## src/rtl/logic_combine_pipe_if.sv

```systemverilog
// Operand/result handshake bundle for logic_combine_pipe.
// The master side is the surrounding environment; the slave side is the pipeline.
interface logic_combine_pipe_if #(
    parameter int WIDTH = 8
);
    logic [WIDTH-1:0] a;
    logic [WIDTH-1:0] b;
    logic [1:0]       mode;
    logic             in_valid;
    logic             in_ready;
    logic [WIDTH-1:0] y;
    logic             out_valid;
    logic             out_ready;

    modport master (
        output a, b, mode, in_valid, out_ready,
        input  in_ready, y, out_valid
    );

    modport slave (
        input  a, b, mode, in_valid, out_ready,
        output in_ready, y, out_valid
    );
endinterface

```

## src/rtl/logic_combine_pipe.sv

```systemverilog
// Runtime-selected bitwise combine of two operands, carried through a DEPTH-stage
// stallable valid/ready pipeline, with a saturating count of delivered nonzero results.
module logic_combine_pipe #(
    parameter int WIDTH = 8,
    parameter int DEPTH = 2,
    parameter int CNT_W = 16
) (
    input  logic                 clk,
    input  logic                 rst,
    logic_combine_pipe_if.slave  bus,
    input  logic                 cnt_clr,
    output logic [CNT_W-1:0]     nz_cnt
);
    logic [WIDTH-1:0] data_r [DEPTH];
    logic [DEPTH-1:0] valid_r;
    logic [DEPTH-1:0] free_s;
    logic             chain_full_s;
    logic             fire_s;
    logic [CNT_W-1:0] cnt_r;

    function automatic logic [WIDTH-1:0] combine(
        input logic [WIDTH-1:0] op_a,
        input logic [WIDTH-1:0] op_b,
        input logic [1:0]       sel
    );
        logic [WIDTH-1:0] res;
        case (sel)
            2'b00:   res = op_a & op_b;
            2'b01:   res = op_a | op_b;
            2'b10:   res = op_a ^ op_b;
            2'b11:   res = op_a & ~op_b;
            default: res = '0;
        endcase
        return res;
    endfunction

    // A stage is free unless it and every stage ahead of it are full while the head stalls.
    always_comb begin
        free_s       = '0;
        chain_full_s = 1'b1;
        for (int k = DEPTH - 1; k >= 0; k--) begin
            chain_full_s = chain_full_s & valid_r[k];
            free_s[k]    = !chain_full_s || bus.out_ready;
        end
    end

    assign bus.in_ready  = free_s[0];
    assign bus.y         = data_r[DEPTH-1];
    assign bus.out_valid = valid_r[DEPTH-1];
    assign fire_s        = valid_r[DEPTH-1] && bus.out_ready && (data_r[DEPTH-1] != '0);
    assign nz_cnt        = cnt_r;

    // Pipeline advance: each free stage takes its predecessor's beat, stage 0 takes the input.
    always_ff @(posedge clk) begin
        if (rst) begin
            valid_r <= '0;
            for (int k = 0; k < DEPTH; k++) begin
                data_r[k] <= '0;
            end
        end else begin
            if (free_s[0]) begin
                valid_r[0] <= bus.in_valid;
                if (bus.in_valid) begin
                    data_r[0] <= combine(bus.a, bus.b, bus.mode);
                end
            end
            // Data only moves with a valid beat so an idle head keeps its last value.
            for (int k = 1; k < DEPTH; k++) begin
                if (free_s[k]) begin
                    valid_r[k] <= valid_r[k-1];
                    if (valid_r[k-1]) begin
                        data_r[k] <= data_r[k-1];
                    end
                end
            end
        end
    end

    // Nonzero delivery counter: clear has priority, increments stop at all-ones.
    always_ff @(posedge clk) begin
        if (rst) begin
            cnt_r <= '0;
        end else if (cnt_clr) begin
            cnt_r <= '0;
        end else if (fire_s && (cnt_r != {CNT_W{1'b1}})) begin
            cnt_r <= cnt_r + CNT_W'(1);
        end
    end
endmodule
```

## src/flat_wrapper.sv

```systemverilog
// flat-port wrapper written by rule: the top's interface ports become plain ports
module logic_combine_pipe_flat 
#(
    parameter int WIDTH = 8,
    parameter int DEPTH = 2,
    parameter int CNT_W = 16
)
  (clk, rst, cnt_clr, nz_cnt, bus_a, bus_b, bus_mode, bus_in_valid, bus_out_ready, bus_in_ready, bus_y, bus_out_valid);
  logic_combine_pipe_if #(.WIDTH(WIDTH)) bus_i ();
  input  logic clk;
  input  logic rst;
  input  logic cnt_clr;
  output logic [CNT_W-1:0] nz_cnt;
  input wire logic [$bits(bus_i.a)-1:0] bus_a;
  input wire logic [$bits(bus_i.b)-1:0] bus_b;
  input wire logic [$bits(bus_i.mode)-1:0] bus_mode;
  input wire logic [$bits(bus_i.in_valid)-1:0] bus_in_valid;
  input wire logic [$bits(bus_i.out_ready)-1:0] bus_out_ready;
  output wire logic [$bits(bus_i.in_ready)-1:0] bus_in_ready;
  output wire logic [$bits(bus_i.y)-1:0] bus_y;
  output wire logic [$bits(bus_i.out_valid)-1:0] bus_out_valid;
  assign bus_i.a = bus_a;
  assign bus_i.b = bus_b;
  assign bus_i.mode = bus_mode;
  assign bus_i.in_valid = bus_in_valid;
  assign bus_i.out_ready = bus_out_ready;
  assign bus_in_ready = bus_i.in_ready;
  assign bus_y = bus_i.y;
  assign bus_out_valid = bus_i.out_valid;
  logic_combine_pipe #(.WIDTH(WIDTH), .DEPTH(DEPTH), .CNT_W(CNT_W)) u_core (.clk(clk), .rst(rst), .bus(bus_i), .cnt_clr(cnt_clr), .nz_cnt(nz_cnt));
endmodule
```

## config.mk

```make
export PLATFORM = asap7
export DESIGN_NAME = logic_combine_pipe_flat
export DESIGN_NICKNAME = d
export VERILOG_FILES = /design/src/rtl/logic_combine_pipe_if.sv /design/src/rtl/logic_combine_pipe.sv /design/src/flat_wrapper.sv
export SDC_FILE = /design/constraint.sdc
export NUM_CORES = 1
export LEC_CHECK = 0
export ABC_AREA = 1
export BUFFER_PORTS_ARGS = -buffer_cell BUFx2_ASAP7_75t_R
export CAP_MARGIN = 25
export CORE_ASPECT_RATIO = 1.1
export CORE_MARGIN = 1.5
export CORE_UTILIZATION = 35
export CORNER = WC
export DETAILED_ROUTE_END_ITERATION = 6
export GPL_TIMING_DRIVEN = 1
export PLACE_DENSITY = 0.67
export SYNTH_ARGS = -nofsm -noshare
export SYNTH_HDL_FRONTEND = slang
export SYNTH_SLANG_ARGS = --single-unit
export TNS_END_PERCENT = 20
```

## constraint.sdc

```tcl
# times in ps, capacitances in fF
create_clock -name clk -period 400 [get_ports clk]
set_input_delay 0 -clock clk [delete_from_list [all_inputs] [get_ports clk]]
set_output_delay 0 -clock clk [all_outputs]
set_load 5 [all_outputs]
```

# After elaboration in Yosys (flattened, before gate mapping)
# Memory sizes are Yosys's and may differ from the RTL's.
# Index checks and enable logic that the tools add are counted.
[totals]
register_bits = 18
ramBits = 16
output_inout_bits = 26
word_cells = 43
memories = 1
[mem_list]
columns = ["memory", "depth", "width", "rd", "rd_ports_with_merged_regs", "wr", "line", "source"]
rows = [
  ["u_core.data_r", 2, 8, 2, 0, 2, "logic_combine_pipe.sv:14", "logic [WIDTH-1:0] data_r [DEPTH];"],
]
[op_classes]
add_sub_neg = 1
eq_ne = 4
mux = 16
bitwise_logic = 8
n_reduce_logical = 10
[ops]
columns = ["op", "count"]
rows = [
  ["two-way mux 8 bit", 5],
  ["one-hot mux 8 bit (4 select lines)", 1],
  ["adder 16 x 1 -> 16 bit, second input constant", 1],
  ["bitwise AND 8 bit", 2],
  ["!= test 16 bit, second input constant", 1],
  ["two-way mux 1 bit", 10],
  ["inverter 8 bit", 1],
  ["bitwise OR 8 bit", 1],
  ["nonzero test 8 bit", 1],
  ["XOR 8 bit", 1],
  ["== test 2 bit, second input constant", 2],
  ["logical AND 1 bit", 3],
  ["== test 2 x 1 -> 1 bit, second input constant", 1],
  ["zero test 1 bit", 2],
  ["zero test 2 bit", 1],
  ["logical OR 1 bit", 2],
  ["bitwise OR 1 bit", 2],
  ["OR reduction 2 bit", 1],
  ["bitwise AND 1 bit", 1],
]

# Depth between registers and ports, before layout
# Gate-level depths: netlist (run 1).
[logic_depth]
word_depth = 7
mapped_depth = 8
mapped_depth_nobuf = 7

# Worst setup path after synthesis (run 1)
# Ideal clock, no wire load.
[synth_timing]
path_type = "flip-flop to flip-flop"
startpoint = "reg u_core.cnt_r[4], in the netlist u_core.nz_cnt[4]"
endpoint = "reg u_core.cnt_r[10], in the netlist u_core.nz_cnt[10]"
setup_time_ps = 27.5
t_arrival_ps = 344.9
slack_ps = 27.6
path_stages_with_launch = 8
n_path_buf = 1
path_cell_list = "DFFHQNx1 > NOR2x2 > AND2x4 > NAND2x2 > OAI21x1 > BUFx12f > AOI21x1 > AND2x4"
[synth_via]
elab_chain_len = 2
[synth_lines]
columns = ["item", "line", "source"]
rows = [
  ["from (decl)", "logic_combine_pipe.sv:19", "logic [CNT_W-1:0] cnt_r;"],
  ["from (signal assigned)", "logic_combine_pipe.sv:86", "cnt_r <= cnt_r + CNT_W'(1);"],
  ["branches (longest 2 deep; another with adder 16 x 1 -> 16 bit)", "-", ""],
]
# Parallel ways; which one is timed is not known.
# A chain may end at the register's enable or synchronous reset.

# Worst setup path after layout (run 1)
[layout_timing]
startpoint = "reg u_core.cnt_r[6], in the netlist u_core.nz_cnt[6]"
endpoint = "reg u_core.cnt_r[0], in the netlist u_core.nz_cnt[0]"
[layout_via]
elab_chain_len = 2
[layout_lines]
columns = ["item", "line", "source"]
rows = [
  ["!= test 16 bit", "logic_combine_pipe.sv:85", "end else if (fire_s && (cnt_r != {CNT_W{1'b1}})) begin"],
  ["logical AND 1 bit", "logic_combine_pipe.sv:85", ""],
]
# No other way between the ends.

==> flow_summary.ini, run 1 <==
[yosys]
ys_seq_area_frac = 0.300
synth_cells = 279
yosys.area_share.simple = 0.320
synth_top_area_cell = DFFHQNx1
synth.avg_cell_area_um2 = 0.118
yosysTopAreaCellShare = 0.300
yosys_warnings = 1
ys_types = 26
ys_top_cells_by_area = DFFHQNx1, NAND2x1, NOR2x1
ys_ff_latch = 34
synth-xor-area-share = 0.0194
synth_compound_area_frac = 0.243
syn_area_um2 = 33.0
synth_nets = 302
synth_comb_area_leader = simple AND/OR/NAND/NOR gates
synthAdderAreaFrac = 0

[sta]
clock.fmax_ghz = 2.58
worst_slack_ps = 12.5
finClkSkew_ps = 8.28
tightest_slew_ps = 208
setup_viol = 0
setup_tns_ps = 0
period_minus_slack_ps = 387
hold_viol = 0
slew_headroom = 0.351
maxSlewViolCount = 0
post-route-period-util = 0.969
rsz0062_at_grt = true

[layout]
stdcell_count = 443
fillers = 535
post-route-cell-area_um2 = 41.6
seq_area_um2 = 9.91
multi_input_area_um2 = 19.3
n_antenna_cell = 0
final_nets = 391
final_layout_size_suffix_gt1_frac = 0.420
syn_to_final_growth_pct = 25.9

[die]
start_util = 0.358
io_pins = 49
rows = 37
core_um2 = 92.2
floorplan.die_area_um2 = 162
die_x_um = 12.3
die_h_um = 13.2

[worst_setup_path]
crit_type = reg2reg
arrival_ps = 445
crit_chain = NOR2x2, AND2x4, NAND2x2, OAI21x1, BUFx3, XOR2x2, NOR2x1
startpoint_type = flip-flop
crit_path_top_delay_cell = DFFHQNx1
cp_max_fo = 4
slowest_delay_ps = 114
cpLargestDelayFamily = flip-flops
endpoint_kind = flip-flop
path_buf_inv = 1
required_ps = 457

[pwr]
switching_share = 0.298
power_w = 0.000156
p_int_w = 0.000109
p_leak_nw = 517
power_switching_w = 0.0000466
combPwrFrac = 0.194
clockPowerShare = 0.271
ir_worst_vdd_uv = 1270
power_density_mw_per_mm2 = 3760
seqPwrFrac = 0.535

[routing]
vias_per_cell = 5.35
wire_per_inst_um = 1.32
wirelength_um = 585
wl_m4_um = 38
top_layer = M5
drt_iter0_markers = 13
antenna_left = 0
dr.pass1.iters = 2
m2_length_um = 223
vias = 2371
wl_m3_um = 307
drcViolationCount = 0

[clock_network]
cts.htree.levels = 2
clkSinkCount = 34
clock_path_buffers = 2
cts-buffers-inserted = 5
clock_latency_ps = 80
root_buffer = BUFx2
cts_tree = built
path_clk_slew_ps = 57

[min_path]
hold_class = in2reg

[place]
postPlaceCellArea_um2 = 38.4
io_buffers = 48
dp.cells = 401
dpl_worst_slack_ps = 13.3
place_congestion = 0.530
dp_hpwl_um = 506

[global_routing]
grt-ovfl-total = 0
grt_pass1_wl_mm = 1.01
grt_max_degree = 17
grt_pass1_vias = 2354
track_usage = 0.0470

[run]
drv_cap = 0

[outcome]
status = completed
power by group through the flow:
stage / sequential [W] / combinational (W) / clock [W]
5_1_grt: 0.0000838 / 0.0000321 / 0.0000454
3_5_place_dp: 0.0000871 / 0.0000252 / 0
3_3_place_gp: 0.0000870 / 0.0000250 / 0
6_report: 0.0000836 / 0.0000303 / 0.0000424
4_1_cts: 0.0000836 / 0.0000305 / 0.0000431
2_1_floorplan: 0.0000869 / 0.0000205 / 0
flip-flops by register name, summed over array words and instances, names as in the netlist:
name	flops
u_core.valid_r	2
u_core.nz_cnt	16
u_core.data_r	16
synthesized netlist by cell type (all sizes together):
cell / count
AOI21: 17
OAI21: 19
DFFHQN: 34
XOR2: 4
AO21: 3
OAI22: 8
OR3: 18
AND3: 2
NAND3: 2
NOR2: 35
AND2: 9
INV: 54
AOI22: 8
BUF: 15
OA21: 12
NAND2: 39
layer usage:
metal	global-route usage	vias up
M1	-	1050
M2	0.0887	1217
M3	0.106	82
M4	0.0187	22
M5	0.0120	0
M6	0	0
M7	0	-
worst reg2reg max path, stage delays in order, from the launching register on:
cell	delay, ps
DFFHQNx1	114
NOR2x2	33
AND2x4	36
NAND2x2	17
OAI21x1	44
BUFx3	57
XOR2x2	48
NOR2x1	15
repair_timing:
action	in CTS	in global routing
resized for setup	0	2
setup buffers	0	2
hold endpoints to repair	25	0
hold buffers	32	0
endpoints found under the setup margin	0	4
kinds of logic (layout without fill, tap and decap cells):
group	Yosys count	in the layout
compound gates	67	67
xor+xnor	4	4
buf+inv	69	159
flops	34	34
simple gates	105	105
final cells by class:
class                   instances  area share
clock buffers                   5     0.00876
clock inverters                 3     0.00596
inverters                      54      0.0603
multi-input cells             176       0.463
flip-flops and latches         34       0.238
well taps                      74      0.0519
repair buffers                 97       0.171
per-stage QoR:
step / utilization / hold WS, ps
floorplan: - / 17.3
global placement: 0.416 / 46.3
detailed placement: 0.416 / 46.8
CTS: 0.448 / 1.32
global route: 0.451 / 2.31
finish: 0.451 / 3.78
cell usage in the layout, fill, tap and decap left out:
cell | netlist | final
AND2x2 | 5 | 5
AND2x4 | 4 | 4
AND3x1 | 2 | 2
AO21x1 | 3 | 3
AOI21x1 | 17 | 17
AOI22x1 | 8 | 8
BUFx2 | 11 | 100
BUFx3 | 1 | 1
BUFx4f | 0 | 1
DFFHQNx1 | 34 | 34
INVx1 | 47 | 47
INVx2 | 5 | 5
INVx3 | 1 | 3
INVx4 | 1 | 1
INVx5 | 0 | 1
NAND2x1 | 31 | 31
NAND2x2 | 8 | 8
NAND3x1 | 2 | 2
NOR2x1 | 26 | 25
NOR2x2 | 9 | 10
OA21x2 | 12 | 12
OAI21x1 | 19 | 19
OAI22x1 | 8 | 8
OR3x1 | 18 | 18
XOR2x2 | 4 | 4
final timing paths:
kind	startpoint	endpoint	slack (ps)	cells past startpoint
worst max-delay path	u_core.nz_cnt[6]	u_core.nz_cnt[0]	13	7
worst min-delay path	bus_b[5]	u_core.data_r[0][5]	4	5
worst max register to register	u_core.nz_cnt[6]	u_core.nz_cnt[0]	13	7
worst min register to register	u_core.data_r[0][7]	u_core.data_r[0][7]	75	1
Note: power is estimated with default switching activity, not from simulation.
==> run 2: changes to the inputs <==
--- a/config.mk
+++ b/config.mk
@@ -10,11 +10,11 @@
 export CAP_MARGIN = 25
 export CORE_ASPECT_RATIO = 1.1
 export CORE_MARGIN = 1.5
-export CORE_UTILIZATION = 35
+export CORE_UTILIZATION = 55
 export CORNER = WC
 export DETAILED_ROUTE_END_ITERATION = 6
 export GPL_TIMING_DRIVEN = 1
-export PLACE_DENSITY = 0.67
+export PLACE_DENSITY = 0.91
 export SYNTH_ARGS = -nofsm -noshare
 export SYNTH_HDL_FRONTEND = slang
 export SYNTH_SLANG_ARGS = --single-unit
==> run 2 against run 1 <==
Effect of this change: sequential share of layout area rose by 0.18 points; final cell count fell by 3.4%; via count rose by 5.5%; critical path type unchanged; worst setup slack got worse by 7.5 ps; wire length rose by 6.3%.
==> flow_summary.ini, run 2 (same netlist as run 1, synthesis figures left out) <==
[clock_network]
cts_tree = built
clkSinkCount = 34
path_clk_slew_ps = 56
root_buffer = BUFx2
cts.htree.levels = 2
cts-buffers-inserted = 5
clock_latency_ps = 80
clock_path_buffers = 2

[pwr]
clockPowerShare = 0.272
ir_worst_vdd_uv = 1480
combPwrFrac = 0.193
power_density_mw_per_mm2 = 3790
p_int_w = 0.000109
switching_share = 0.302
seqPwrFrac = 0.535
p_leak_nw = 524
power_switching_w = 0.0000473
power_w = 0.000156

[sta]
hold_viol = 0
period_minus_slack_ps = 395
clock.fmax_ghz = 2.53
rsz0062_at_grt = true
finClkSkew_ps = 7.93
post-route-period-util = 0.987
setup_viol = 0
slew_headroom = 0.345
tightest_slew_ps = 210
maxSlewViolCount = 0

[place]
postPlaceCellArea_um2 = 38.3
dp_hpwl_um = 492
place_congestion = 0.541
io_buffers = 48

[layout]
post-route-cell-area_um2 = 41.3
final_layout_size_suffix_gt1_frac = 0.424
mostFrequentLayoutCells = BUFx2, INVx1, DFFHQNx1
final_nets = 392
layout_commonest_cell = BUFx2
n_antenna_cell = 0
syn_to_final_growth_pct = 25.0
fillers = 266
final_core_util = 0.718

[worst_setup_path]
slowest_delay_ps = 107
endpoint_kind = flip-flop
startpoint_type = flip-flop
arrival_ps = 453
cp_max_fo = 7
r2r_cells = 7
r2r-end = u_core.nz_cnt[0]
crit_path_top_delay_cell = DFFHQNx1
crit_type = reg2reg
rrSetupSlack_ps = 5
worstReg2RegStart = u_core.nz_cnt[8]
path_buf_inv = 1
cpLargestDelayFamily = flip-flops
required_ps = 458
crit_chain = NOR2x2, AND2x4, NAND2x2, OAI21x1, BUFx6f, XOR2x2, NOR2x1

[die]
die_h_um = 11.1
io_pins = 49
core_um2 = 57.5
die_x_um = 10.4
start_util = 0.575
floorplan.die_area_um2 = 116
rows = 29

[routing]
wirelength_um = 622
wl_m4_um = 53
drt_iter0_markers = 15
wire_per_inst_um = 1.45
vias = 2501
m2_length_um = 222
vias_per_cell = 5.84
dr.pass1.iters = 2
top_layer = M5
wl_m3_um = 319
antenna_left = 0
drcViolationCount = 0

[min_path]
hold-path-cell-count = 5
holdPathEnd = u_core.data_r[0][4]
hold_start = bus_b[4]
hold_class = in2reg

[global_routing]
grt_max_degree = 17
grt-ovfl-total = 0
grt_pass1_wl_mm = 1.06
grt_pass1_vias = 2436
track_usage = 0.0690

[run]
drv_cap = 0

[outcome]
status = completed
==> run 2: final cells by class <==
| class | count | area (µm²) | share of cell area |
|---|---|---|---|
| Clock inverter | 3 | 0.248 | 0.00600 |
| Tap cell | 58 | 1.69 | 0.0410 |
| Inverter | 54 | 2.51 | 0.0607 |
| Clock buffer | 5 | 0.365 | 0.00883 |
| Timing Repair Buffer | 98 | 7.23 | 0.175 |
| Multi-Input combinational cell | 176 | 19.3 | 0.468 |
| Sequential cell | 34 | 9.91 | 0.240 |
==> run 2: metrics by stage <==
| step | setup TNS [ps] | hold slack (ps) | setup slack (ps) | std cells |
|---|---|---|---|---|
| global route | -7.79 | 1.07 | -5.41 | 428 |
| floorplan | 0 | 17.3 | 27.6 | 279 |
| finish | 0 | 2.27 | 5.02 | 428 |
| CTS | 0 | 0.188 | 5.98 | 428 |
| global placement | 0 | 46.3 | 10.9 | 389 |
| detailed placement | 0 | 47.6 | 4.40 | 389 |
==> run 2: power by group through the flow <==
stage          combinational [W]  clock (W)  sequential, W
2_1_floorplan          0.0000205          0      0.0000869
3_3_place_gp           0.0000247          0      0.0000871
3_5_place_dp           0.0000251          0      0.0000872
4_1_cts                0.0000298  0.0000428      0.0000837
5_1_grt                0.0000316  0.0000451      0.0000839
6_report               0.0000302  0.0000425      0.0000837
==> run 2: worst min-delay path, cell delays in order <==
cell and delay [ps]:
BUFx2 19, INVx1 15, OR3x1 45, NAND2x1 18
OAI22x1 14
==> run 2: layer usage <==
metal	GRT usage	vias up
M5	0.0246	0
M3	0.150	106
M6	0	0
M4	0.0268	27
M1	-	1052
M2	0.131	1316
M7	0	-
==> run 2: how the worst max path moves through the flow <==
stage | slack [ps] | to | startpoint | depth (start not counted)
3_5_place_dp | 4 | u_core.nz_cnt[12] | u_core.nz_cnt[1] | 8
3_3_place_gp | 11 | u_core.nz_cnt[12] | u_core.nz_cnt[1] | 8
5_1_grt | -5 | u_core.nz_cnt[12] | u_core.nz_cnt[1] | 8
4_1_cts | 6 | u_core.nz_cnt[12] | u_core.nz_cnt[1] | 8
2_1_floorplan | 28 | u_core.nz_cnt[10] | u_core.nz_cnt[4] | 7
6_report | 5 | u_core.nz_cnt[0] | u_core.nz_cnt[8] | 7
==> run 2: repair_timing <==
item	in CTS	in global routing
pin swaps	0	2
hold buffers	29	0
endpoints found under the hold margin	24	0
resized for setup	0	3
setup buffers	2	0
endpoints found under the setup margin	1	6
==> run 3: changes to the inputs <==
--- a/config.mk
+++ b/config.mk
@@ -5,16 +5,16 @@
 export SDC_FILE = /design/constraint.sdc
 export NUM_CORES = 1
 export LEC_CHECK = 0
-export ABC_AREA = 1
+export ABC_AREA = 0
 export BUFFER_PORTS_ARGS = -buffer_cell BUFx2_ASAP7_75t_R
 export CAP_MARGIN = 25
 export CORE_ASPECT_RATIO = 1.1
 export CORE_MARGIN = 1.5
-export CORE_UTILIZATION = 55
+export CORE_UTILIZATION = 54
 export CORNER = WC
 export DETAILED_ROUTE_END_ITERATION = 6
 export GPL_TIMING_DRIVEN = 1
-export PLACE_DENSITY = 0.91
+export PLACE_DENSITY = 0.92
 export SYNTH_ARGS = -nofsm -noshare
 export SYNTH_HDL_FRONTEND = slang
 export SYNTH_SLANG_ARGS = --single-unit
==> run 3 against run 2 <==
Effect of this change: non-clock buffer count is 12 higher; design area decreased by 15%; hold slack improved by 1.9 ps; area after synthesis down 20%; register-to-register slack hardly changed; sequential share of layout area is 4.1 points higher; critical path depth unchanged; fmax shrank 0.37%; combinational power shrank 12%; critical endpoint is now u_core.nz_cnt[3].
==> flow_summary.ini, run 3 <==
[yosys]
yosys.area_share.simple = 0.194
synth_top_area_cell = DFFHQNx1
syn_area_um2 = 26.5
synth_nets = 244
synth-xor-area-share = 0.0303
ys_types = 29
yosysTopAreaCellShare = 0.374
synthArstFlopShare = 0
yosys-top-cells-count = INVx1, DFFHQNx1, BUFx2
yosys_warnings = 1
synthAdderAreaFrac = 0.0347
synth_compound_area_frac = 0.211
synth.avg_cell_area_um2 = 0.120
synth_comb_area_leader = compound AO/OA/AOI/OAI gates
yosys_most_used_dff = DFFHQNx1
synth_cells = 221
yosysMostFrequentCell = INVx1
ys_top_cells_by_area = DFFHQNx1, INVx1, BUFx2
ys_seq_area_frac = 0.374
ys_ff_latch = 34

[sta]
setup_tns_ps = 0
period_minus_slack_ps = 396
clock.fmax_ghz = 2.52
tightest_slew_ps = 154
setup_viol = 0
rsz0062_at_grt = true
slew_headroom = 0.520
maxSlewViolCount = 0
post-route-period-util = 0.991
hold_viol = 0
hold_ws_ps = 4.12
finClkSkew_ps = 8.69

[layout]
post-route-cell-area_um2 = 35.3
fillers = 197
stdcell_count = 364
layout_commonest_cell = BUFx2
mostFrequentLayoutCells = BUFx2, INVx1, DFFHQNx1
final_layout_size_suffix_gt1_frac = 0.497
n_antenna_cell = 0
syn_to_final_growth_pct = 33.1
final_nets = 334

[routing]
vias_per_cell = 5.90
wirelength_um = 550
wl_m3_um = 291
vias = 2146
drcViolationCount = 0
antenna_left = 0
m2_length_um = 184
wl_m4_um = 54
drt_iter0_markers = 16
dr.pass1.iters = 4
top_layer = M5
wire_per_inst_um = 1.51

[worst_setup_path]
crit_type = reg2reg
r2r_cells = 7
crit_chain = OR3x2, OR3x1, OAI21x1, BUFx3, BUFx2, OAI21x1, AND3x1
rrSetupSlack_ps = 4
worst_path_most_repeated_cell = OAI21x1
cp_max_fo = 7
startpoint_type = flip-flop
endpoint_kind = flip-flop
path_buf_inv = 2
worstReg2RegStart = u_core.nz_cnt[2]
crit_path_top_delay_cell = DFFHQNx1
cp.depth = 7
arrival_ps = 475
slowest_delay_ps = 95
required_ps = 478
cpLargestDelayFamily = simple AND/OR/NAND/NOR gates
r2r-end = u_core.nz_cnt[3]

[place]
postPlaceCellArea_um2 = 31.3
dp_hpwl_um = 390
place_congestion = 0.543
dp.cells = 320
io_buffers = 48

[die]
die_h_um = 10.3
core_um2 = 46.6
start_util = 0.568
io_pins = 49
rows = 26
floorplan.die_area_um2 = 100
die_x_um = 9.68

[pwr]
power_w = 0.000189
p_leak_nw = 472
ir_worst_vdd_uv = 2000
power_density_mw_per_mm2 = 5350

[global_routing]
grt_pass1_wl_um = 873
track_usage = 0.0677
grt_pass1_vias = 2027
grt-ovfl-total = 0
grt_max_degree = 13

[min_path]
hold-path-cell-count = 4
hold_class = in2reg
holdPathEnd = u_core.data_r[0][2]
hold_start = bus_mode[0]

[clock_network]
cts_tree = built
root_buffer = BUFx2
cts.htree.levels = 2
clock_latency_ps = 79
clock_path_buffers = 2
path_clk_slew_ps = 53
cts-buffers-inserted = 5
clkSinkCount = 34

[run]
drv_cap = 0

[outcome]
status = completed
-- run 3: cell count changes in the layout (fill, tap and decap cells not counted), sizes merged, moves of 8 or more --
| cell | previous run | this run |
|---|---|---|
| NAND2 | 39 | 8 |
| NOR2 | 35 | 4 |
| BUF | 103 | 117 |
| AOI21 | 17 | 5 |
| OAI21 | 19 | 8 |
| INV | 57 | 47 |
| OA21 | 12 | 2 |
| AO32 | 0 | 8 |
| AOI22 | 8 | 0 |
| OR3 | 18 | 10 |
-- run 3: stage by stage --
step,util,setup WS [ps]
6_report,0.756,3.55
3_5_place_dp,0.671,11.2
5_1_grt,0.756,-3.14
4_1_cts,0.746,1.30
3_3_place_gp,0.671,14.4
2_1_floorplan,-,-9.63
-- run 3: cell families (layout without fill, tap and decap cells) --
logic type               count (synthesis)  in the layout
AO/OA/AOI/OAI                           47             47
XOR/XNOR                                 5              5
adder cells (fa/ha/maj)                  7              7
buffers and inverters                   73            164
flip-flops                              34             34
AND/OR/NAND/NOR                         55             55
-- run 3: worst max-delay path by stage --
stage                                  from          endpoint  slack, ps
after floorplan           u_core.nz_cnt[11]  u_core.nz_cnt[2]        -10
after global placement    u_core.nz_cnt[14]  u_core.nz_cnt[1]         14
after detailed placement  u_core.nz_cnt[14]  u_core.nz_cnt[1]         11
after CTS                  u_core.nz_cnt[6]  u_core.nz_cnt[1]          1
after global routing       u_core.nz_cnt[3]  u_core.nz_cnt[1]         -3
final                      u_core.nz_cnt[2]  u_core.nz_cnt[3]          4
-- run 3: layer usage --
layer | track usage | up-vias
M5 | 0.0262 | 0
M1 | - | 887
M3 | 0.149 | 138
M6 | 0 | 0
M7 | 0 | -
M2 | 0.128 | 1098
M4 | 0.0218 | 23
-- run 3: power breakdown --
part,leakage (nW),internal (W),total [W],switching [W]
logic,359,0.0000139,0.0000266,0.0000123
registers,88.0,0.0000815,0.0000832,0.00000156
clock network,25.6,0.0000500,0.0000790,0.0000289
-- run 3: timing repair --
| item | in CTS | in global routing |
|---|---|---|
| endpoints found under the setup margin | 0 | 4 |
| resized for setup | 0 | 2 |
| setup buffers | 0 | 5 |
| hold buffers | 30 | 1 |
| endpoints found under the hold margin | 21 | 1 |
-- run 3: worst reg2reg max path, stage by stage, from the launching register on --
cell	delay, ps
DFFHQNx1	95
OR3x2	73
OR3x1	59
OAI21x1	49
BUFx3	51
BUFx2	31
OAI21x1	13
AND3x1	27
-- run 3: area by class of cell --
| type | count | area [µm²] | area share |
|---|---|---|---|
| sequential | 34 | 9.91 | 0.281 |
| inverter | 46 | 2.01 | 0.0571 |
| tap | 52 | 1.52 | 0.0430 |
| timing repair buffer | 110 | 8.05 | 0.228 |
| clock inverter | 1 | 0.0729 | 0.00207 |
| multi-input combinational | 114 | 12.5 | 0.353 |
| clock buffer | 7 | 1.24 | 0.0352 |
